This run uses the IHP SG13G2 PDK with a modified .lib file. The gates' delay, capacitance and power values were changed, so the results differ from those of the original IHP SG13G2. The other PDK files (.lef, .gds, wire RC) are unchanged.

<file path="config.mk">
export PLATFORM = ihp-sg13g2
export DESIGN_NAME = fetch_queue
export DESIGN_NICKNAME = d
export VERILOG_FILES = /design/src/rtl/fetch_queue.sv
export SDC_FILE = /design/constraint.sdc
export NUM_CORES = 1
export LEC_CHECK = 0
export BUFFER_PORTS_ARGS = -buffer_cell sg13g2_buf_1
export CAP_MARGIN = 10
export CORE_UTILIZATION = 57
export DETAILED_ROUTE_END_ITERATION = 10
export GPL_ROUTABILITY_DRIVEN = 0
export LIB_FILES = /design/modified/sg13g2_stdcell_typ_1p20V_25C.lib
export PLACE_DENSITY = 0.82
export SYNTH_ARGS = -nofsm -noshare
export SYNTH_HDL_FRONTEND = slang
export SYNTH_SLANG_ARGS = --single-unit
export TNS_END_PERCENT = 100
</file>
<file path="constraint.sdc">
create_clock -name clk -period 2.2 [get_ports clk]
set_clock_uncertainty 0.2 [all_clocks]
set_input_delay 0.44 -clock clk [delete_from_list [all_inputs] [get_ports clk]]
set_output_delay 0.44 -clock clk [all_outputs]
set_load 0.03 [all_outputs]
</file>
<file path="src/rtl/fetch_queue.sv">
// Instruction fetch stage: owns the fetch PC, issues single-outstanding requests to
// instruction memory, buffers returned words and hands them to decode in order.

package fetch_queue_pkg;

  typedef struct packed {
    logic [31:0] instruction;
    logic        illegal;
  } instruction_t;

  typedef struct packed {
    logic         valid;
    logic         ready;
    logic [31:0]  pc;
    instruction_t instruction;
    logic         exception;
    logic [3:0]   cause;
  } stage_status_t;

endpackage

module fetch_queue
  import fetch_queue_pkg::*;
#(
  parameter logic [31:0] RESET_PC   = 32'h0000_0000,
  parameter int unsigned FIFO_DEPTH = 2
) (
  input  logic          clk,
  input  logic          rst,
  input  logic          jump,
  input  logic [31:0]   pc_next,
  input  logic          stage_ready,
  output logic          mem_req,
  output logic [31:0]   mem_addr,
  input  logic          mem_ack,
  input  logic [31:0]   mem_rdata,
  output stage_status_t stage_out
);

  localparam int unsigned PtrW = (FIFO_DEPTH > 1) ? $clog2(FIFO_DEPTH) : 1;
  localparam int unsigned CntW = $clog2(FIFO_DEPTH + 1);

  typedef enum logic [0:0] {
    StFetch,
    StDiscard
  } state_e;

  state_e            state_q;
  logic [31:0]       fetch_pc_q;
  logic              pending_q;
  logic [31:0]       req_addr_q;
  logic [PtrW-1:0]   rd_ptr_q;
  logic [PtrW-1:0]   wr_ptr_q;
  logic [CntW-1:0]   count_q;
  logic [31:0]       pc_mem    [FIFO_DEPTH];
  logic [31:0]       instr_mem [FIFO_DEPTH];

  logic fifo_empty;
  logic fifo_full;
  logic pop;
  logic launch;
  logic ack;
  logic push;
  logic unused_pc_bits;

  assign unused_pc_bits = ^pc_next[1:0];

  assign fifo_empty = (count_q == '0);
  assign fifo_full  = (count_q == CntW'(FIFO_DEPTH));
  assign pop        = !fifo_empty && stage_ready;

  // A new request needs a slot that is free once this cycle's pop has happened;
  // the slot then stays reserved by pending_q until the ack lands.
  assign launch   = (state_q == StFetch) && !pending_q && (!fifo_full || pop);
  assign mem_req  = !rst && (pending_q || launch);
  assign mem_addr = pending_q ? req_addr_q : fetch_pc_q;
  assign ack      = mem_req && mem_ack;

  // Wrong-path data (redirect this cycle or a request left over from a redirect) is dropped.
  assign push = ack && (state_q == StFetch) && !jump;

  always_ff @(posedge clk) begin
    if (rst) begin
      state_q    <= StFetch;
      fetch_pc_q <= RESET_PC;
      pending_q  <= 1'b0;
      req_addr_q <= RESET_PC;
      rd_ptr_q   <= '0;
      wr_ptr_q   <= '0;
      count_q    <= '0;
    end else begin
      pending_q <= mem_req && !mem_ack;
      if (launch) begin
        req_addr_q <= fetch_pc_q;
      end

      unique case (state_q)
        StFetch: begin
          if (jump && mem_req && !mem_ack) begin
            state_q <= StDiscard;
          end
        end
        StDiscard: begin
          if (ack) begin
            state_q <= StFetch;
          end
        end
        default: state_q <= StFetch;
      endcase

      if (jump) begin
        // The head is consumed by decode and everything behind it is wrong-path.
        rd_ptr_q   <= '0;
        wr_ptr_q   <= '0;
        count_q    <= '0;
        fetch_pc_q <= {pc_next[31:2], 2'b00};
      end else begin
        if (push) begin
          wr_ptr_q   <= wr_ptr_q + PtrW'(1);
          fetch_pc_q <= mem_addr + 32'd4;
        end
        if (pop) begin
          rd_ptr_q <= rd_ptr_q + PtrW'(1);
        end
        if (push && !pop) begin
          count_q <= count_q + CntW'(1);
        end else if (!push && pop) begin
          count_q <= count_q - CntW'(1);
        end
      end
    end
  end

  always_ff @(posedge clk) begin
    if (push) begin
      pc_mem[wr_ptr_q]    <= mem_addr;
      instr_mem[wr_ptr_q] <= mem_rdata;
    end
  end

  always_comb begin
    stage_out       = '0;
    stage_out.ready = !rst;
    if (!rst && !fifo_empty) begin
      stage_out.valid                   = 1'b1;
      stage_out.pc                      = pc_mem[rd_ptr_q];
      stage_out.instruction.instruction = instr_mem[rd_ptr_q];
    end
  end

endmodule
</file>
<file path="ihp-sg13g2_excerpts/config.mk">
# Some lines of ihp-sg13g2/config.mk
# The design's config.mk overrides what is set with ?=.
export DONT_USE_CELLS += \
sg13g2_lgcp_1 \
sg13g2_sighold \
sg13g2_slgcp_1 \
sg13g2_dfrbp_2
export IO_PLACER_V ?= Metal2
export IO_PLACER_H ?= Metal3
export CORE_MARGIN ?= 17.5
export PLACE_DENSITY ?= 0.65
export MIN_ROUTING_LAYER    ?= Metal2
export MAX_ROUTING_LAYER    ?= Metal5
</file>
<file path="ihp-sg13g2_excerpts/tech.lef">
# Some lines of ihp-sg13g2/lef/sg13g2_tech.lef
LAYER Metal2
  TYPE ROUTING ;
  DIRECTION VERTICAL ;
  PITCH 0.48 ;
  WIDTH 0.20 ;
END Metal2
LAYER Metal3
  TYPE ROUTING ;
  DIRECTION HORIZONTAL ;
  PITCH 0.42 ;
  WIDTH 0.20 ;
END Metal3
LAYER Metal4
  TYPE ROUTING ;
  DIRECTION VERTICAL ;
  PITCH 0.48 ;
  WIDTH 0.20 ;
END Metal4
LAYER Metal5
  TYPE ROUTING ;
  DIRECTION HORIZONTAL ;
  PITCH 0.42 ;
  WIDTH 0.20 ;
END Metal5
# Some lines of ihp-sg13g2/lef/sg13g2_stdcell.lef
SITE CoreSite
  CLASS CORE ;
  SIZE 0.48 BY 3.78 ;
END CoreSite
</file>
<file path="ihp-sg13g2_excerpts/setRC.tcl">
# Some lines of ihp-sg13g2/setRC.tcl
# kohm/um and pF/um, for estimates until the routed wires are extracted.
set_layer_rc -layer Metal2 -resistance 2.53519E-03 -capacitance 1.69121E-04
set_layer_rc -layer Metal3 -resistance 1.54329E-03 -capacitance 1.82832E-04
set_layer_rc -layer Metal4 -resistance 6.31424E-04 -capacitance 1.66454E-04
set_layer_rc -layer Metal5 -resistance 6.84051E-04 -capacitance 8.57431E-05
set_wire_rc -signal -resistance 2.07259E-03 -capacitance 1.73072E-04
set_wire_rc -clock -resistance 2.48603E-03 -capacitance 1.44812E-04
</file>
<file path="ihp-sg13g2_excerpts/modified/cells.lib">
/* Modified .lib (not the original IHP SG13G2 values) */
/* An excerpt, not the whole library; the values are the modified ones that the flow read. Cells:
   for some kinds of gate, the type with the most instances after synthesis of the first run. Some
   cells of the worst setup path after synthesis of the first run are included. Delay tables are
   given for some arcs of that path, cut to the rows and columns near its slews and loads. Of an
   arc's conditions, only those that set its delay on the path are kept. The other tables are
   samples, cut to their first index points. Everything else is left out. */
/* /design/modified/sg13g2_stdcell_typ_1p20V_25C.lib (modified) */
library (sg13g2_stdcell_typ_1p20V_25C) {
  delay_model : table_lookup;
  capacitive_load_unit (1,pf);
  leakage_power_unit : "1pW";
  time_unit : "1ns";
  voltage_unit : "1V";
  nom_voltage : 1.2;
  power_lut_template (POWER_7x7ds1) {
    variable_1 : input_transition_time;
    variable_2 : total_output_net_capacitance;
  }
  lu_table_template (TIMING_DELAY_7x7ds1) {
    variable_1 : input_net_transition;
    variable_2 : total_output_net_capacitance;
  }
  power_lut_template (passive_POWER_7x1ds1) {
    variable_1 : input_transition_time;
  }
  cell (sg13g2_a21oi_1) {
    area : 9.072;
    cell_leakage_power : 48.0803;
    pin (Y) {
      direction : "output";
      function : "!((A1*A2)+B1)";
      max_capacitance : 0.3;
      internal_power () {
        related_pin : "B1";
        rise_power (POWER_7x7ds1) {
          index_1 ("0.0186, 0.0966, 0.174");
          index_2 ("0.001, 0.0234");
          values ( \
            "0.00238116, 0.00285625", \
            "0.00231805, 0.00259201", \
            "0.00248156, 0.00251073" \
          );
        }
      }
    }
    pin (A1) {
      direction : "input";
      capacitance : 0.00313448;
      rise_capacitance : 0.00310536;
      fall_capacitance : 0.0031636;
    }
    pin (A2) {
      direction : "input";
      capacitance : 0.00317147;
      rise_capacitance : 0.00321965;
      fall_capacitance : 0.00312329;
    }
    pin (B1) {
      direction : "input";
      capacitance : 0.00299342;
      rise_capacitance : 0.00306675;
      fall_capacitance : 0.0029201;
    }
  }
  cell (sg13g2_a221oi_1) {
    area : 14.5152;
    pin (Y) {
      direction : "output";
      function : "!((A1*A2)+(B1*B2)+C1)";
      max_capacitance : 0.3;
      timing () {
        related_pin : "B1";
        timing_sense : negative_unate;
        timing_type : combinational;
        when : "(A1 * !A2 * B2 * !C1)";
        cell_rise (TIMING_DELAY_7x7ds1) {
          index_1 ("0.0186, 0.0966");
          index_2 ("0.001, 0.0234");
          values ( \
            "0.0801659, 0.248835", \
            "0.102568, 0.273798" \
          );
        }
      }
    }
    pin (A1) {
      direction : "input";
      capacitance : 0.00308521;
      rise_capacitance : 0.0030589;
      fall_capacitance : 0.00311152;
    }
    pin (A2) {
      direction : "input";
      capacitance : 0.00312257;
      rise_capacitance : 0.00317279;
      fall_capacitance : 0.00307236;
    }
    pin (B1) {
      direction : "input";
      capacitance : 0.00304151;
      rise_capacitance : 0.00303286;
      fall_capacitance : 0.00305016;
    }
    pin (B2) {
      direction : "input";
      capacitance : 0.00314141;
      rise_capacitance : 0.00320866;
      fall_capacitance : 0.00307418;
    }
    pin (C1) {
      direction : "input";
      capacitance : 0.00297014;
      rise_capacitance : 0.0030507;
      fall_capacitance : 0.00288957;
    }
  }
  cell (sg13g2_and2_1) {
    area : 9.072;
    cell_leakage_power : 57.7962;
    pin (X) {
      direction : "output";
      function : "(A*B)";
      max_capacitance : 0.3;
    }
    pin (A) {
      direction : "input";
      capacitance : 0.00325448;
      rise_capacitance : 0.00325679;
      fall_capacitance : 0.00325215;
    }
    pin (B) {
      direction : "input";
      capacitance : 0.00324623;
      rise_capacitance : 0.00331456;
      fall_capacitance : 0.00317791;
    }
  }
  cell (sg13g2_and3_1) {
    area : 12.7008;
    pin (X) {
      direction : "output";
      function : "(A*B*C)";
      max_capacitance : 0.3;
      timing () {
        related_pin : "A";
        timing_sense : positive_unate;
        timing_type : combinational;
        cell_rise (TIMING_DELAY_7x7ds1) {
          index_1 ("0.0966, 0.174");
          index_2 ("0.001, 0.0234");
          values ( \
            "0.116832, 0.189905", \
            "0.139055, 0.213602" \
          );
        }
      }
    }
    pin (A) {
      direction : "input";
      capacitance : 0.00324572;
      rise_capacitance : 0.00323661;
      fall_capacitance : 0.00325482;
    }
    pin (B) {
      direction : "input";
      capacitance : 0.00321844;
      rise_capacitance : 0.00327236;
      fall_capacitance : 0.00316453;
    }
    pin (C) {
      direction : "input";
      capacitance : 0.00322877;
      rise_capacitance : 0.00329806;
      fall_capacitance : 0.00315949;
    }
  }
  cell (sg13g2_buf_1) {
    area : 7.2576;
    cell_leakage_power : 41.9205;
    pin (X) {
      direction : "output";
      function : "A";
      max_capacitance : 0.3;
    }
    pin (A) {
      direction : "input";
      capacitance : 0.00255763;
      rise_capacitance : 0.00259078;
      fall_capacitance : 0.00252448;
    }
  }
  cell (sg13g2_buf_16) {
    area : 45.36;
    pin (X) {
      direction : "output";
      function : "A";
      max_capacitance : 4.8;
      timing () {
        related_pin : "A";
        timing_sense : positive_unate;
        timing_type : combinational;
        cell_fall (TIMING_DELAY_7x7ds1) {
          index_1 ("0.0186, 0.0966");
          index_2 ("0.001, 0.3744");
          values ( \
            "0.0435548, 0.0893964", \
            "0.0691083, 0.115843" \
          );
        }
      }
    }
    pin (A) {
      direction : "input";
      capacitance : 0.0192664;
      rise_capacitance : 0.0195895;
      fall_capacitance : 0.0189433;
    }
  }
  cell (sg13g2_dfrbpq_1) {
    area : 48.9888;
    cell_leakage_power : 403.308;
    pin (Q) {
      direction : "output";
      function : "IQ";
      max_capacitance : 0.3;
      timing () {
        related_pin : "CLK";
        timing_sense : non_unate;
        timing_type : rising_edge;
        cell_fall (TIMING_DELAY_7x7ds1) {
          index_1 ("0.0186, 0.0966, 0.174");
          index_2 ("0.001, 0.0234, 0.039");
          values ( \
            "0.151199, 0.204936, 0.238856", \
            "0.188056, 0.241916, 0.275971", \
            "0.212833, 0.266665, 0.300683" \
          );
        }
      }
    }
    pin (CLK) {
      direction : "input";
      capacitance : 0.00312974;
      rise_capacitance : 0.00335537;
      fall_capacitance : 0.0028665;
      internal_power () {
        rise_power (passive_POWER_7x1ds1) {
          index_1 ("0.0186, 0.0966");
          values ( \
            "0.0102735, 0.00991427" \
          );
        }
      }
    }
    pin (D) {
      direction : "input";
      capacitance : 0.00160417;
      rise_capacitance : 0.00159277;
      fall_capacitance : 0.00161558;
    }
    pin (RESET_B) {
      direction : "input";
      capacitance : 0.00574793;
      rise_capacitance : 0.00575915;
      fall_capacitance : 0.00573857;
    }
    ff (IQ,IQN) {
      clear : "RESET_B'";
      clocked_on : "CLK";
      next_state : "D";
    }
  }
  cell (sg13g2_inv_1) {
    area : 5.4432;
    cell_leakage_power : 28.9815;
    pin (Y) {
      direction : "output";
      function : "!(A)";
      max_capacitance : 0.3;
      timing () {
        related_pin : "A";
        timing_sense : negative_unate;
        timing_type : combinational;
        cell_rise (TIMING_DELAY_7x7ds1) {
          index_1 ("0.0186, 0.0966");
          index_2 ("0.001, 0.0234, 0.039");
          values ( \
            "0.0228268, 0.0942356, 0.142232", \
            "0.0442151, 0.141391, 0.1913" \
          );
        }
      }
    }
    pin (A) {
      direction : "input";
      capacitance : 0.00306817;
      rise_capacitance : 0.00312354;
      fall_capacitance : 0.00301281;
    }
  }
  cell (sg13g2_mux2_1) {
    area : 18.144;
    cell_leakage_power : 100.999;
    pin (X) {
      direction : "output";
      function : "(!S*A0)+(S*A1)";
      max_capacitance : 0.3;
      timing () {
        related_pin : "S";
        timing_sense : negative_unate;
        timing_type : combinational;
        when : "(A0 * !A1)";
        cell_rise (TIMING_DELAY_7x7ds1) {
          index_1 ("0.0186, 0.0966");
          index_2 ("0.001, 0.0234, 0.039");
          values ( \
            "0.113251, 0.181108, 0.223917", \
            "0.145886, 0.213845, 0.256668" \
          );
        }
      }
      internal_power () {
        related_pin : "S";
        rise_power (POWER_7x7ds1) {
          index_1 ("0.0186, 0.0966");
          index_2 ("0.001, 0.0234, 0.039");
          values ( \
            "0.0127982, 0.0133349, 0.0133737", \
            "0.0126695, 0.0131789, 0.0132612" \
          );
        }
      }
    }
    pin (A0) {
      direction : "input";
      capacitance : 0.00247469;
      rise_capacitance : 0.00251248;
      fall_capacitance : 0.00243689;
    }
    pin (A1) {
      direction : "input";
      capacitance : 0.0025673;
      rise_capacitance : 0.00260494;
      fall_capacitance : 0.00252966;
    }
    pin (S) {
      direction : "input";
      capacitance : 0.00449478;
      rise_capacitance : 0.00453597;
      fall_capacitance : 0.00445359;
    }
  }
  cell (sg13g2_nand2_1) {
    area : 7.2576;
    cell_leakage_power : 44.6851;
    pin (Y) {
      direction : "output";
      function : "!(A*B)";
      max_capacitance : 0.3;
    }
    pin (A) {
      direction : "input";
      capacitance : 0.00323224;
      rise_capacitance : 0.00327896;
      fall_capacitance : 0.00318553;
    }
    pin (B) {
      direction : "input";
      capacitance : 0.00333549;
      rise_capacitance : 0.00346755;
      fall_capacitance : 0.00320342;
    }
  }
  cell (sg13g2_nand4_1) {
    area : 10.8864;
    pin (Y) {
      direction : "output";
      function : "!(A*B*C*D)";
      max_capacitance : 0.3;
      timing () {
        related_pin : "D";
        timing_sense : negative_unate;
        timing_type : combinational;
        cell_fall (TIMING_DELAY_7x7ds1) {
          index_1 ("0.0186, 0.0966, 0.174, 0.3294, 0.6408");
          index_2 ("0.001, 0.0234");
          values ( \
            "0.102866, 0.323504", \
            "0.134905, 0.359581", \
            "0.15686, 0.388661", \
            "0.189088, 0.438979", \
            "0.232666, 0.523747" \
          );
        }
      }
    }
    pin (A) {
      direction : "input";
      capacitance : 0.00321555;
      rise_capacitance : 0.00325077;
      fall_capacitance : 0.00318033;
    }
    pin (B) {
      direction : "input";
      capacitance : 0.00337158;
      rise_capacitance : 0.00347982;
      fall_capacitance : 0.00326333;
    }
    pin (C) {
      direction : "input";
      capacitance : 0.00339256;
      rise_capacitance : 0.00351503;
      fall_capacitance : 0.00327009;
    }
    pin (D) {
      direction : "input";
      capacitance : 0.00335926;
      rise_capacitance : 0.00349582;
      fall_capacitance : 0.00322271;
    }
  }
  cell (sg13g2_nor2_1) {
    area : 7.2576;
    cell_leakage_power : 44.7787;
    pin (Y) {
      direction : "output";
      function : "!(A+B)";
      max_capacitance : 0.3;
    }
    pin (A) {
      direction : "input";
      capacitance : 0.00395288;
      rise_capacitance : 0.00391583;
      fall_capacitance : 0.00398993;
    }
    pin (B) {
      direction : "input";
      capacitance : 0.00379478;
      rise_capacitance : 0.0038906;
      fall_capacitance : 0.00369894;
    }
  }
  cell (sg13g2_nor4_2) {
    area : 21.7728;
    pin (Y) {
      direction : "output";
      function : "!(A+B+C+D)";
      max_capacitance : 0.6;
      timing () {
        related_pin : "C";
        timing_sense : negative_unate;
        timing_type : combinational;
        cell_rise (TIMING_DELAY_7x7ds1) {
          index_1 ("0.174, 0.3294, 0.6408");
          index_2 ("0.001, 0.0468");
          values ( \
            "0.14812, 0.471116", \
            "0.173915, 0.526728", \
            "0.208077, 0.627392" \
          );
        }
      }
    }
    pin (A) {
      direction : "input";
      capacitance : 0.00748654;
      rise_capacitance : 0.00740006;
      fall_capacitance : 0.00757302;
    }
    pin (B) {
      direction : "input";
      capacitance : 0.00743231;
      rise_capacitance : 0.00740975;
      fall_capacitance : 0.00745485;
    }
    pin (C) {
      direction : "input";
      capacitance : 0.00737368;
      rise_capacitance : 0.0074102;
      fall_capacitance : 0.00733716;
    }
    pin (D) {
      direction : "input";
      capacitance : 0.00719416;
      rise_capacitance : 0.00743428;
      fall_capacitance : 0.00695404;
    }
  }
  cell (sg13g2_o21ai_1) {
    area : 9.072;
    cell_leakage_power : 72.1848;
    pin (Y) {
      direction : "output";
      function : "!((A1+A2)*B1)";
      max_capacitance : 0.3;
      timing () {
        related_pin : "A1";
        timing_sense : negative_unate;
        timing_type : combinational;
        cell_rise (TIMING_DELAY_7x7ds1) {
          index_1 ("0.0186, 0.0966");
          index_2 ("0.001, 0.0234, 0.039");
          values ( \
            "0.0661731, 0.221391, 0.327674", \
            "0.0943948, 0.253472, 0.360035" \
          );
        }
      }
    }
    pin (A1) {
      direction : "input";
      capacitance : 0.00374242;
      rise_capacitance : 0.00384524;
      fall_capacitance : 0.0036396;
    }
    pin (A2) {
      direction : "input";
      capacitance : 0.00370807;
      rise_capacitance : 0.00391557;
      fall_capacitance : 0.00350056;
    }
    pin (B1) {
      direction : "input";
      capacitance : 0.00356269;
      rise_capacitance : 0.00366258;
      fall_capacitance : 0.0034628;
    }
  }
  cell (sg13g2_or2_1) {
    area : 9.072;
    cell_leakage_power : 73.5328;
    pin (X) {
      direction : "output";
      function : "(A+B)";
      max_capacitance : 0.3;
      timing () {
        related_pin : "A";
        timing_sense : positive_unate;
        timing_type : combinational;
        cell_rise (TIMING_DELAY_7x7ds1) {
          index_1 ("0.0186, 0.0966, 0.174");
          index_2 ("0.001, 0.0234");
          values ( \
            "0.037202, 0.0807451", \
            "0.0617301, 0.105618", \
            "0.077548, 0.12201" \
          );
        }
      }
    }
    pin (A) {
      direction : "input";
      capacitance : 0.00227125;
      rise_capacitance : 0.00226256;
      fall_capacitance : 0.00227993;
    }
    pin (B) {
      direction : "input";
      capacitance : 0.00211335;
      rise_capacitance : 0.00216104;
      fall_capacitance : 0.00206565;
    }
  }
  cell (sg13g2_tiehi) {
    area : 7.2576;
    cell_leakage_power : 23.2264;
    pin (L_HI) {
      direction : "output";
      function : "1";
    }
  }
  cell (sg13g2_xnor2_1) {
    area : 14.5152;
    cell_leakage_power : 75.9591;
    pin (Y) {
      direction : "output";
      function : "!(A^B)";
      max_capacitance : 0.3;
      timing () {
        related_pin : "B";
        timing_sense : positive_unate;
        timing_type : combinational;
        when : "A";
        cell_fall (TIMING_DELAY_7x7ds1) {
          index_1 ("0.0966, 0.174, 0.3294");
          index_2 ("0.001, 0.0234");
          values ( \
            "0.0810872, 0.154144", \
            "0.0973034, 0.171263", \
            "0.120553, 0.196571" \
          );
        }
      }
    }
    pin (A) {
      direction : "input";
      capacitance : 0.0053407;
      rise_capacitance : 0.00537223;
      fall_capacitance : 0.00530917;
    }
    pin (B) {
      direction : "input";
      capacitance : 0.00483389;
      rise_capacitance : 0.00485413;
      fall_capacitance : 0.00481366;
    }
  }
}
</file>
The following results are with the modified .lib, not the original.
After elaboration in Yosys (flattened, before gate mapping). Memories as Yosys holds them, arrays and structs flattened. A register that Yosys moved wholly into a read port is not among the register bits. Cells that the tools add are included.

Add/subtract/negate cells: 5. Equality and inequality tests: 1. Muxes and demuxes: 16. Bitwise operators: 1. Reduce and logical (&&, ||, !) cells: 27.

Operator list (count): $mux 32 (3); $mux 64 (1); $add 32x3->32 const B (1); $logic_and 1x1->1 (13); $mux 1 (9); $logic_not 1->1 (8); $mux 2 (2); $reduce_bool 2->1 (2); $add 1x1->1 const B (2); $add 2x1->2 const B (1); $eq 2x2->1 const B (1); $logic_not 2->1 (1); $logic_or 1x1->1 (2); $pmux 1 s2 (1); $reduce_or 2->1 (1); $sub 2x1->2 const B (1); $not 1->1 (1).

Register bits: 70. Memory bits (writable): 128. Input port bits: 69. Output and inout port bits: 105. Logic and storage cells: 60. Memories: 2.

Memories: instr_mem (words 2, bits a word 32, rd ports 1, clocked after memory_dff 1, write ports 1, line 56) `logic [31:0] instr_mem [FIFO_DEPTH];`; pc_mem (words 2, bits a word 32, rd ports 1, clocked after memory_dff 1, write ports 1, line 55) `logic [31:0] pc_mem [FIFO_DEPTH];`.

Depth between registers and ports, before layout. Gate-level depths: netlist of the first run.

Depth in word-level cells: 14. Mapped depth: 12. Gate-level depth less buffers: 8.

Least setup slack after synthesis of the first run. OpenSTA, ideal clock, no wires.

Kind: register -> register. From: reg pending_q. To: reg fetch_pc_q[31]. Setup time: 0.132 ns. Arrival: 1.571 ns. Required time: 1.868 ns. Slack: 0.297 ns. Cell stages (with the launch flop): 11. Buffers on the path: 3. Clock period less this slack: 1.903 ns. Cells stage by stage: dfrbpq_1 > buf_16 > buf_16 > mux2_1 > buf_1 > and3_1 > nand4_1 > nor4_2 > nand4_1 > xnor2_1 > a221oi_1.

Elaborated cells on any way between the ends: 13. Those cells by class: 1 x add/sub; 3 x mux; 9 x reduce/logical.

RTL lines: start, declared (line 50) `logic pending_q;`; start signal, assigned (line 92) `pending_q <= mem_req && !mem_ack;`; $mux 32 (line 76) `assign mem_addr = pending_q ? req_addr_q : fetch_pc_q;`; net mem_addr[24] (line 34) `output logic [31:0] mem_addr,`; $add 32x3->32 (line 120) `fetch_pc_q <= mem_addr + 32'd4;`; $mux 32 (line 118) `if (push) begin`; $mux 32 (line 111) `if (jump) begin`; end signal, assigned (line 116) `fetch_pc_q <= {pc_next[31:2], 2'b00};`; end signal, assigned (line 120); end, declared (line 49) `logic [31:0] fetch_pc_q;`.

The timed path passes the listed nets, and every way through them passes these cells. The select of a mux whose other input is x is not followed. A chain may end at the register's enable or synchronous reset.

Final worst setup path of the first run.
From: reg pending_q. To: out mem_addr[30].

Cells in the longest elaborated chain, start to end: 1.

Ends and longest elaborated chain (line): $mux 32 (76); end, declared (34).

Every way passes these cells.

Cells and area after synthesis of the first run, for the excerpt's cell types.
Cells by type: dfrbpq_1 (count 199, area of all instances 9748.8 µm²); a21oi_1 (count 167, area of all instances 1515.0 µm²); nor2_1 (count 129, area of all instances 936.2 µm²); mux2_1 (count 114, area of all instances 2068.4 µm²); buf_1 (count 100, area of all instances 725.8 µm²); nand2_1 (count 99, area of all instances 718.5 µm²); o21ai_1 (count 28, area of all instances 254.0 µm²); inv_1 (count 26, area of all instances 141.5 µm²); xnor2_1 (count 16, area of all instances 232.2 µm²); a221oi_1 (count 13, area of all instances 188.7 µm²); and2_1 (count 12, area of all instances 108.9 µm²); nand4_1 (count 7, area of all instances 76.2 µm²); or2_1 (count 7, area of all instances 63.5 µm²); and3_1 (count 4, area of all instances 50.8 µm²); buf_16 (count 2, area of all instances 90.7 µm²); nor4_2 (count 1, area of all instances 21.8 µm²); tiehi (count 1, area of all instances 7.3 µm²); other types (16) (count 148, area of all instances 1442.2 µm²); all cells (count 1073, area of all instances 18390.5 µm²).

Worst setup path after synthesis of the first run, arc by arc. OpenSTA, ideal clock, no wires.

Kind: register -> register. Clock arrival at the launching flip-flop: 0.0000 ns.

Arc by arc: dfrbpq_1 (timing arc CLK->Q, transitions rise->fall, input slew 0.0000 ns, fanout 1, output load 0.0189 pF, cell delay 0.1854 ns, arrival at the output 0.1854 ns); buf_16 (timing arc A->X, transitions fall->fall, input slew 0.0646 ns, fanout 9, output load 0.0526 pF, cell delay 0.0650 ns, arrival at the output 0.2505 ns); buf_16 (timing arc A->X, transitions fall->fall, input slew 0.0188 ns, fanout 10, output load 0.0350 pF, cell delay 0.0478 ns, arrival at the output 0.2983 ns); mux2_1 (timing arc S->X, transitions fall->rise, input slew 0.0156 ns, fanout 1, output load 0.0026 pF, cell delay 0.1168 ns, arrival at the output 0.4150 ns); buf_1 (timing arc A->X, transitions rise->rise, input slew 0.0304 ns, fanout 5, output load 0.0440 pF, cell delay 0.1227 ns, arrival at the output 0.5378 ns); and3_1 (timing arc A->X, transitions rise->rise, input slew 0.1288 ns, fanout 2, output load 0.0070 pF, cell delay 0.1457 ns, arrival at the output 0.6835 ns); nand4_1 (timing arc D->Y, transitions rise->fall, input slew 0.0475 ns, fanout 3, output load 0.0146 pF, cell delay 0.2493 ns, arrival at the output 0.9328 ns); nor4_2 (timing arc C->Y, transitions fall->rise, input slew 0.2552 ns, fanout 4, output load 0.0126 pF, cell delay 0.2473 ns, arrival at the output 1.1801 ns); nand4_1 (timing arc D->Y, transitions rise->fall, input slew 0.2130 ns, fanout 1, output load 0.0048 pF, cell delay 0.2052 ns, arrival at the output 1.3853 ns); xnor2_1 (timing arc B->Y, transitions fall->fall, input slew 0.1329 ns, fanout 1, output load 0.0030 pF, cell delay 0.0954 ns, arrival at the output 1.4807 ns); a221oi_1 (timing arc B1->Y, transitions fall->rise, input slew 0.0378 ns, fanout 1, output load 0.0016 pF, cell delay 0.0902 ns, arrival at the output 1.5709 ns).

Arrival: 1.5709 ns. Required time: 1.8682 ns. Slack: 0.2974 ns.

The following results are with the modified .lib, not the original.
==> qor.txt, run 1 <==
CTS H-tree depth: 5
largest net degree at the start of global routing: 17
num ports: 174
Die X: 215 um
Netlist cell types: 33
grt total ovfl: 0
clock sink total: 199
Final Setup Violations: 0
PwrDens: 475 mW/mm^2
Clock Latency Late Sink: 0.26 ns
most frequent cells in the layout: 279 x buf_1, 199 x dfrbpq_1, 199 x tiehi
Critical Path End Type: output pin
Leakage: 0.322 uW
final hold slack: 0.0930 ns
pre-CTS WS: 0.169 ns
RSZ-0062 raised after global routing: false
vias in the first global route: 8700
CP startpoint kind: register
post-route ant nets: 0
fmax: 0.480 GHz
CTS hold repair buffers: 0
Final #Nets: 1588
kind of critical path: register to output pin
post-CTS resize count: 0
DR vias/cell: 5.47
Starting Density: 57.8%
# rows: 47
Synth Register Bits: 199
worst endpoint required time: 1.56 ns
setup TNS: 0 ns
failing checks: fanout limit
WL Metal3: 16300 um
1st-iter DRT viols: 381
final worst slack: 0.118 ns
top-area cell type share of the netlist area: 53.0%
Yosys top cell by area: dfrbpq_1
Peak supply drop: 11.1 mV
Metal4 Routed Length: 644 um
first-pass GRT wire length: 57800 um
most common flop cell mapped by yosys: dfrbpq_1
worst hold path type: register to register
Hold Violations, Final: 0
Seq/Total Area, Yosys: 53.0%
wirelength, routed: 36900 um
Vias: 8339
largest cells by area after synthesis: dfrbpq_1 53%, mux2_1 11%, a21oi_1 8.2%
TAP cells: 0
final cell count without fillers: 1524
commonest non-fill, non-tap cell in the layout: buf_1
syn avg cell area: 17.1 um^2
core box area: 0.0318 mm^2
post-synthesis cell area: 0.0184 mm^2
dpl cells: 1468
max-fanout violation count: 1
DRC viols: 0
Critical Path AT: 1.44 ns
diode count: 0
max-slew violations: 0
I/O Buffers: 165
run status: complete, but fails checks
post-DP HPWL: 28700 um
cells after synthesis: 1073
Clock transition at path regs: 0.02 ns
initial antenna violation count: 0
Clock Tree Buf Depth: 3
clk root buf: buf_8
mean routed wirelength per cell: 24.2 um
Final Cycle Share: 94.6%
DR pass1 iterations: 4
Post-CTS Setup Inserts: 0
chip height: 215 um
die area: 0.0461 mm^2
Metal2 Wirelength: 20000 um
Final Total Pwr: 10800 uW
worst-path fanout max: 8
relative max-transition margin: 87.6%
CTS tree: done
share of layout cells above drive strength 1: 4.53%
Max Cap Viol: 0
Total GRT Usage: 10.7%
Worst Max-Slew Pin Slew: 0.310 ns
crit path time final: 2.08 ns
CTS Buf Count: 49
Worst R2R Setup Slack: 0.19 ns
Layout area overhead: 24.0%
Ys Warns: 1
cell type report:
cell class | count | area [um^2]
Sequential cell | 199 | 9750
Fill cell | 1435 | 9000
Multi-Input combinational cell | 743 | 7660
Timing Repair Buffer | 295 | 2220
Clock buffer | 49 | 1500
Tie cell | 205 | 1490
Inverter | 26 | 142
Clock inverter | 7 | 38.1
worst max-delay path, stage by stage, from the launching register on:
cell      delay (ns)
dfrbpq_1        0.27
buf_2           0.13
buf_1           0.12
buf_1           0.14
nor2b_1         0.07
a21oi_1         0.23
inv_1           0.11
buf_1           0.11
through the flow:
| stage | util (%) | instance area (um^2) |
|---|---|---|
| final | 71.7 | 22800 |
| after global routing | 71.7 | 22800 |
| after CTS | 71.7 | 22800 |
| after detailed placement | 66.8 | 21300 |
| after global placement | 66.8 | 21300 |
| after floorplan | - | 19900 |
layer usage:
layer	vias up	track usage [%]	share of wire, %
Metal5	-	0	0.076
Metal3	132	16.9	44
Metal2	3764	27.0	54
Metal4	2	0.0481	1.7
Metal1	4441	-	-
state kept, by name, indices dropped and copies added (netlist names), named ones only:
register    count
fetch_pc_q     32
pc_mem         64
count_q         2
wr_ptr_q        1
state_q         1
pending_q       1
rd_ptr_q        1
instr_mem      64
req_addr_q     32
worst paths after layout:
kind	cells after the start	startpoint	endpoint
worst max-delay path	7	pending_q$_SDFF_PP0_	mem_addr[30]
worst min-delay path	2	req_addr_q[9]$_SDFFE_PP0P_	req_addr_q[9]$_SDFFE_PP0P_
worst max register to register	11	pending_q$_SDFF_PP0_	fetch_pc_q[30]$_SDFFE_PP0P_
worst min register to register	2	req_addr_q[9]$_SDFFE_PP0P_	req_addr_q[9]$_SDFFE_PP0P_
logic make-up after synthesis:
group           share of synthesized area [%]
simple gates                             17.3
compound gates                           11.2
flops                                    53.0
buf+inv                                  5.26
mux                                      11.2
xor+xnor                                 1.89
other cells                            0.0789
power by group:
part	switching [uW]	total, uW	internal [uW]
registers	184	5360	5180
logic	537	1110	575
clock network	1220	4350	3130
synth_stat cells, types with 2 or more instances:
cell	count
and4_1	2
dfrbpq_1	199
o21ai_1	28
nor2_1	129
xnor2_1	16
buf_16	2
a22oi_1	7
nor4_1	4
nor3_1	11
buf_1	100
xor2_1	8
nand2b_1	6
inv_1	26
a21oi_1	167
a221oi_1	13
nand3_1	11
nor2b_1	90
and2_1	12
and3_1	4
nand4_1	7
or2_1	7
nand2_1	99
mux2_1	114
nand3b_1	2
(Power assumes the default switching activity.)
==> run 2, diff against run 1 <==
- CORE_ASPECT_RATIO: not set -> 0.6
The following results are with the modified .lib, not the original.
==> run 2 against run 1 <==
Against the previous run: the flow still finishes with violations (fanout limit); first-iteration DRC count increased by 9.4%; register-to-register slack about the same; wire length increased by 0.75%; total power decreased by 0.26%; via count decreased by 1.1%; largest cell class unchanged; hold slack about the same; global-route usage decreased by 0.22 points.
==> qor.txt, run 2 (same netlist as run 1, synthesis figures left out) <==
die area: 0.0465 mm^2 (was 0.0461 mm^2)
failing checks: fanout limit (unchanged)
register area: 0.00975 mm^2 (unchanged)
clock sink total: 199 (unchanged)
Peak supply drop: 9.23 mV (was 11.1 mV)
final worst slack: 0.197 ns (was 0.118 ns)
largest net degree at the start of global routing: 17 (unchanged)
max-fanout violation count: 1 (unchanged)
vias in the first global route: 8769 (was 8700)
relative max-transition margin: 85.2% (was 87.6%)
Worst Max-Slew Pin Slew: 0.370 ns (was 0.310 ns)
post-route ant nets: 0 (unchanged)
fmax: 0.499 GHz (was 0.480 GHz)
DR pass1 iterations: 5 (was 4)
Worst Reg-to-Reg Cells: 10 (was 11)
mean routed wirelength per cell: 24.4 um (was 24.2 um)
pre-CTS WS: 0.0457 ns (was 0.169 ns)
CTS hold repair buffers: 0 (unchanged)
first-pass GRT wire length: 58600 um (was 57800 um)
Clock Tree Buf Depth: 3 (unchanged)
num ports: 174 (unchanged)
Top Registers: instr_mem: 64 flops, pc_mem: 64 flops (unchanged)
Vias: 8249 (was 8339)
CTS tree: done (unchanged)
chip height: 174 um (was 215 um)
slowest CP cell: mux2_1 (was dfrbpq_1)
TAP cells: 0 (unchanged)
Switch Pwr: 1910 uW (was 1940 uW)
core box area: 0.0315 mm^2 (was 0.0318 mm^2)
Combinational Power Share: 10.3% (about the same)
switch share: 17.7% (was 17.9%)
Clock transition at path regs: 0.02 ns (about the same)
Final #Nets: 1590 (was 1588)
CP cell instances: buf_8, mux2_1, and4_1, nand4_1, buf_2, nor4_2, buf_2, nand4_1, xnor2_1, a221oi_1 (was buf_2, buf_1, buf_1, nor2b_1, a21oi_1, inv_1, buf_1)
Final Setup Violations: 0 (unchanged)
Total GRT Usage: 10.5% (was 10.7%)
wirelength, routed: 37200 um (was 36900 um)
DRC viols: 0 (unchanged)
grt total ovfl: 0 (unchanged)
CTS H-tree depth: 5 (unchanged)
CTS Buf Count: 49 (unchanged)
Critical Path End Type: register (was output pin)
multi-input logic area: 0.00766 mm^2 (about the same)
run status: complete, but fails checks (unchanged)
Starting Density: 58.4% (was 57.8%)
crit path time final: 2.00 ns (was 2.08 ns)
Max Cap Viol: 0 (unchanged)
DR vias/cell: 5.41 (was 5.47)
Leakage: 0.312 uW (was 0.322 uW)
1st-iter DRT viols: 417 (was 381)
post-DP HPWL: 29500 um (was 28700 um)
final cell count without fillers: 1526 (was 1524)
clock network fraction of design power: 40.0% (was 40.2%)
RSZ-0062 raised after global routing: false (unchanged)
internal power: 8890 uW (about the same)
diode count: 0 (unchanged)
initial antenna violation count: 0 (unchanged)
clk root buf: buf_8 (unchanged)
most frequent cells in the layout: 282 x buf_1, 199 x dfrbpq_1, 199 x tiehi (was 279 x buf_1, 199 x dfrbpq_1, 199 x tiehi)
Die X: 267 um (was 215 um)
final core utilization: 72.4% (was 71.7%)
I/O Buffers: 165 (unchanged)
worst hold path type: register to register (unchanged)
commonest non-fill, non-tap cell in the layout: buf_1 (unchanged)
worst endpoint required time: 2.12 ns (was 1.56 ns)
final hold slack: 0.0934 ns (was 0.0930 ns)
PwrDens: 474 mW/mm^2 (was 475 mW/mm^2)
# fillers: 1442 (was 1435)
Layout area overhead: 23.9% (was 24.0%)
kind of critical path: register to register (was register to output pin)
CP peak stage delay: 0.22 ns (was 0.27 ns)
Clock Latency Late Sink: 0.26 ns (about the same)
share of layout cells above drive strength 1: 4.52% (was 4.53%)
CP startpoint kind: register (unchanged)
Seq pwr share: 49.7% (was 49.5%)
max-slew violations: 0 (unchanged)
dpl cells: 1469 (was 1468)
Final Cycle Share: 91.0% (was 94.6%)
Hold Path Depth: 2 (unchanged)
Hold Violations, Final: 0 (unchanged)
# rows: 36 (was 47)
Critical Path AT: 1.92 ns (was 1.44 ns)
setup TNS: 0 ns (unchanged)
worst-path fanout max: 8 (unchanged)
-- run 2: cell count changes in the layout (fill, tap and decap cells not counted) --
cell and change:
buf_4 -1, buf_8 -2, buf_1 +3, buf_2 +2, mux2_2 +1, mux2_1 -1
-- run 2: path summary, 6_finish.rpt --
kind,startpoint,endpoint,slack (ns)
setup / recovery,pending_q$_SDFF_PP0_,fetch_pc_q[31]$_SDFFE_PP0P_,0.20
hold reg to reg,req_addr_q[29]$_SDFFE_PP0P_,req_addr_q[29]$_SDFFE_PP0P_,0.09
setup reg to reg,pending_q$_SDFF_PP0_,fetch_pc_q[31]$_SDFFE_PP0P_,0.20
hold / removal,req_addr_q[29]$_SDFFE_PP0P_,req_addr_q[29]$_SDFFE_PP0P_,0.09
-- run 2: timing repair --
action | in CTS | in global routing
cloned | 0 | 0
resized for setup | 0 | 3
pin swaps | 2 | 3
setup buffers | 0 | 1
endpoints found under the hold margin | 0 | 0
setup endpoints to repair | 1 | 3
-- run 2: area by class of cell --
| type | instances | share of cell area (%) |
|---|---|---|
| Timing Repair Buffer | 297 | 9.67 |
| Clock buffer | 49 | 6.60 |
| Multi-Input combinational cell | 743 | 33.6 |
| Sequential cell | 199 | 42.8 |
| Clock inverter | 7 | 0.167 |
| Inverter | 26 | 0.621 |
| Tie cell | 205 | 6.53 |
-- run 2: worst max-delay path: cells and delay by family (launching register included) --
family                 cells  cell delay (ns)
XOR/XNOR                   1             0.11
buffers and inverters      3             0.28
flip-flops                 1             0.20
AO/OA/AOI/OAI              1             0.10
multiplexers               1             0.22
AND/OR/NAND/NOR            4             0.74
-- run 2: power groups by stage --
| stage | Combinational, uW | Clock (uW) | Sequential (uW) |
|---|---|---|---|
| final | 1110 | 4320 | 5370 |
| after global routing | 1220 | 4510 | 5400 |
| after CTS | 1110 | 4350 | 5370 |
| after detailed placement | 1100 | 0 | 5390 |
| after global placement | 1060 | 0 | 5370 |
| after floorplan | 865 | 0 | 5320 |
-- run 2: per-stage QoR --
| step | power, uW | area, um^2 |
|---|---|---|
| final | 10800 | 22800 |
| after global routing | 11100 | 22800 |
| after detailed placement | 6490 | 21200 |
| after floorplan | 6190 | 19900 |
| after CTS | 10800 | 22800 |
| after global placement | 6430 | 21200 |
-- run 2: per-layer routing --
metal,part of all wire [%],vias up,GRT usage [%],wire (um)
Metal2,54,3683,26.6,20300
Metal5,0,-,0,0
Metal1,-,4434,-,-
Metal4,2.1,0,0.0187,786
Metal3,43,132,16.5,16200
==> run 3, diff against run 2 <==
- CORE_UTILIZATION: 57 -> 61
- PLACE_DENSITY: 0.82 -> 0.87
- clock period: 2.2 -> 2.39 ns (I/O delays scaled with it)
The following results are with the modified .lib, not the original.
==> run 3 against run 2 <==
Against the previous run: the run still ends with fanout limit unresolved; total power shrank 7.8%; clock power shrank 7.4%; via count grew 0.82%; final area decreased by 0.45%; non-clock buffer count fell by 11; global-route usage rose by 0.53 points; cell count decreased by 0.72%; first-iteration DRC count grew 15%; register-to-register slack better by 0.03 ns; largest power group unchanged; highest routed layer unchanged.
==> qor.txt, run 3 (same netlist as run 1, synthesis figures left out) <==
Switch Pwr: 1780 uW (was 1910 uW)
Hold Path End: req_addr_q[23]$_SDFFE_PP0P_ (was req_addr_q[29]$_SDFFE_PP0P_)
post-route ant nets: 0 (unchanged)
kind of critical path: register to register (unchanged)
post-DP HPWL: 29200 um (was 29500 um)
Layout area overhead: 23.3% (was 23.9%)
Worst R2R Setup Slack: 0.23 ns (was 0.20 ns)
first-pass GRT wire length: 57500 um (was 58600 um)
Max Cap Viol: 0 (unchanged)
switch share: 17.9% (was 17.7%)
Clock Tree Buf Depth: 3 (unchanged)
initial antenna violation count: 0 (unchanged)
# rows: 35 (was 36)
DR pass1 iterations: 4 (was 5)
multi-input logic area: 0.00766 mm^2 (about the same)
Worst Max-Slew Pin Slew: 0.376 ns (was 0.370 ns)
commonest non-fill, non-tap cell in the layout: buf_1 (unchanged)
Peak supply drop: 6.07 mV (was 9.23 mV)
relative max-transition margin: 85.0% (was 85.2%)
Clock transition at path regs: 0.02 ns (about the same)
Die X: 259 um (was 267 um)
CTS hold repair buffers: 0 (unchanged)
largest net degree at the start of global routing: 17 (unchanged)
most frequent cells in the layout: 275 x buf_1, 199 x dfrbpq_1, 199 x tiehi (was 282 x buf_1, 199 x dfrbpq_1, 199 x tiehi)
chip height: 169 um (was 174 um)
share of layout cells above drive strength 1: 4.22% (was 4.52%)
clock sink total: 199 (unchanged)
worst r2r src: pending_q$_SDFF_PP0_ (unchanged)
TAP cells: 0 (unchanged)
wirelength, routed: 37100 um (was 37200 um)
Starting Density: 62.1% (was 58.4%)
Hold Path Depth: 2 (unchanged)
grt total ovfl: 0 (unchanged)
clock network fraction of design power: 40.2% (was 40.0%)
final hold slack: 0.0922 ns (was 0.0934 ns)
worst-path fanout max: 8 (unchanged)
vias in the first global route: 8546 (was 8769)
worst endpoint required time: 2.30 ns (was 2.12 ns)
core box area: 0.0296 mm^2 (was 0.0315 mm^2)
failing checks: fanout limit (unchanged)
CP startpoint kind: register (unchanged)
mean routed wirelength per cell: 24.5 um (was 24.4 um)
diode count: 0 (unchanged)
internal power: 8170 uW (was 8890 uW)
Final #Nets: 1579 (was 1590)
worst hold path type: register to register (unchanged)
pre-CTS WS: 0.174 ns (was 0.0457 ns)
Leakage: 0.267 uW (was 0.312 uW)
hold path start: req_addr_q[23]$_SDFFE_PP0P_ (was req_addr_q[29]$_SDFFE_PP0P_)
Top Registers: instr_mem: 64 flops, pc_mem: 64 flops (unchanged)
Final Cycle Share: 90.5% (was 91.0%)
crit path time final: 2.16 ns (was 2.00 ns)
# fillers: 1283 (was 1442)
register area: 0.00975 mm^2 (unchanged)
CTS H-tree depth: 5 (unchanged)
Seq pwr share: 49.7% (about the same)
Total GRT Usage: 11.0% (was 10.5%)
setup TNS: 0 ns (unchanged)
fmax: 0.463 GHz (was 0.499 GHz)
final worst slack: 0.228 ns (was 0.197 ns)
clk root buf: buf_8 (unchanged)
Combinational Power Share: 10.1% (was 10.3%)
Critical Path AT: 2.07 ns (was 1.92 ns)
die area: 0.0439 mm^2 (was 0.0465 mm^2)
dpl cells: 1456 (was 1469)
Vias: 8317 (was 8249)
max-fanout violation count: 1 (unchanged)
r2r endpoint: fetch_pc_q[31]$_SDFFE_PP0P_ (unchanged)
num ports: 174 (unchanged)
final cell count without fillers: 1515 (was 1526)
max-slew violations: 0 (unchanged)
run status: complete, but fails checks (unchanged)
I/O Buffers: 165 (unchanged)
Post-CTS Setup Inserts: 0 (unchanged)
CTS tree: done (unchanged)
Final Setup Violations: 0 (unchanged)
Critical Path End Type: register (unchanged)
final core utilization: 76.6% (was 72.4%)
Clock Latency Late Sink: 0.25 ns (was 0.26 ns)
DRC viols: 0 (unchanged)
RSZ-0062 raised after global routing: false (unchanged)
CTS Buf Count: 49 (unchanged)
Worst Reg-to-Reg Cells: 10 (unchanged)
PwrDens: 439 mW/mm^2 (was 474 mW/mm^2)
post-CTS resize count: 0 (unchanged)
1st-iter DRT viols: 481 (was 417)
DR vias/cell: 5.49 (was 5.41)
Hold Violations, Final: 0 (unchanged)
[run 3: through the flow]
step | total power, uW | cell area [um^2]
2_1_floorplan | 5700 | 19900
3_3_place_gp | 5900 | 21100
3_5_place_dp | 5960 | 21100
4_1_cts | 9970 | 22700
5_1_grt | 10300 | 22700
6_report | 9950 | 22700
[run 3: worst max-delay path, cell delays in order (launching register included)]
cell and delay [ns]:
dfrbpq_1 0.28, buf_1 0.15, nand4_1 0.17, o21ai_1 0.16, nand4_1 0.28, buf_1 0.10
nor4_2 0.16, buf_2 0.09, nand4_1 0.19, xnor2_1 0.12, a221oi_1 0.12
[run 3: worst max-delay path by stage]
stage | from | to | cells after the start
after floorplan | pending_q$_SDFF_PP0_ | fetch_pc_q[31]$_SDFFE_PP0P_ | 10
after global placement | pending_q$_SDFF_PP0_ | fetch_pc_q[31]$_SDFFE_PP0P_ | 11
after detailed placement | pending_q$_SDFF_PP0_ | fetch_pc_q[31]$_SDFFE_PP0P_ | 8
after CTS | pending_q$_SDFF_PP0_ | fetch_pc_q[31]$_SDFFE_PP0P_ | 8
after global routing | pending_q$_SDFF_PP0_ | fetch_pc_q[31]$_SDFFE_PP0P_ | 12
final | pending_q$_SDFF_PP0_ | fetch_pc_q[31]$_SDFFE_PP0P_ | 10
[run 3: cell type report]
| type | count | area share (%) |
|---|---|---|
| Inverter | 26 | 0.624 |
| Timing Repair Buffer | 286 | 9.26 |
| Clock buffer | 49 | 6.63 |
| Tie cell | 205 | 6.56 |
| Sequential cell | 199 | 43.0 |
| Clock inverter | 7 | 0.168 |
| Multi-Input combinational cell | 743 | 33.8 |
[run 3: layer usage]
metal | global-route usage (%) | routed length, um | vias up
Metal1 | - | - | 4425
Metal2 | 27.7 | 20500 | 3720
Metal3 | 17.3 | 15800 | 172
Metal4 | 0.208 | 849 | 0
Metal5 | 0 | 0 | -
[run 3: power by group through the flow]
| stage | sequential, uW | combinational (uW) | clock (uW) |
|---|---|---|---|
| 2_1_floorplan | 4900 | 797 | 0 |
| 3_3_place_gp | 4940 | 960 | 0 |
| 3_5_place_dp | 4970 | 993 | 0 |
| 4_1_cts | 4940 | 1000 | 4030 |
| 5_1_grt | 4980 | 1110 | 4170 |
| 6_report | 4940 | 1010 | 4000 |
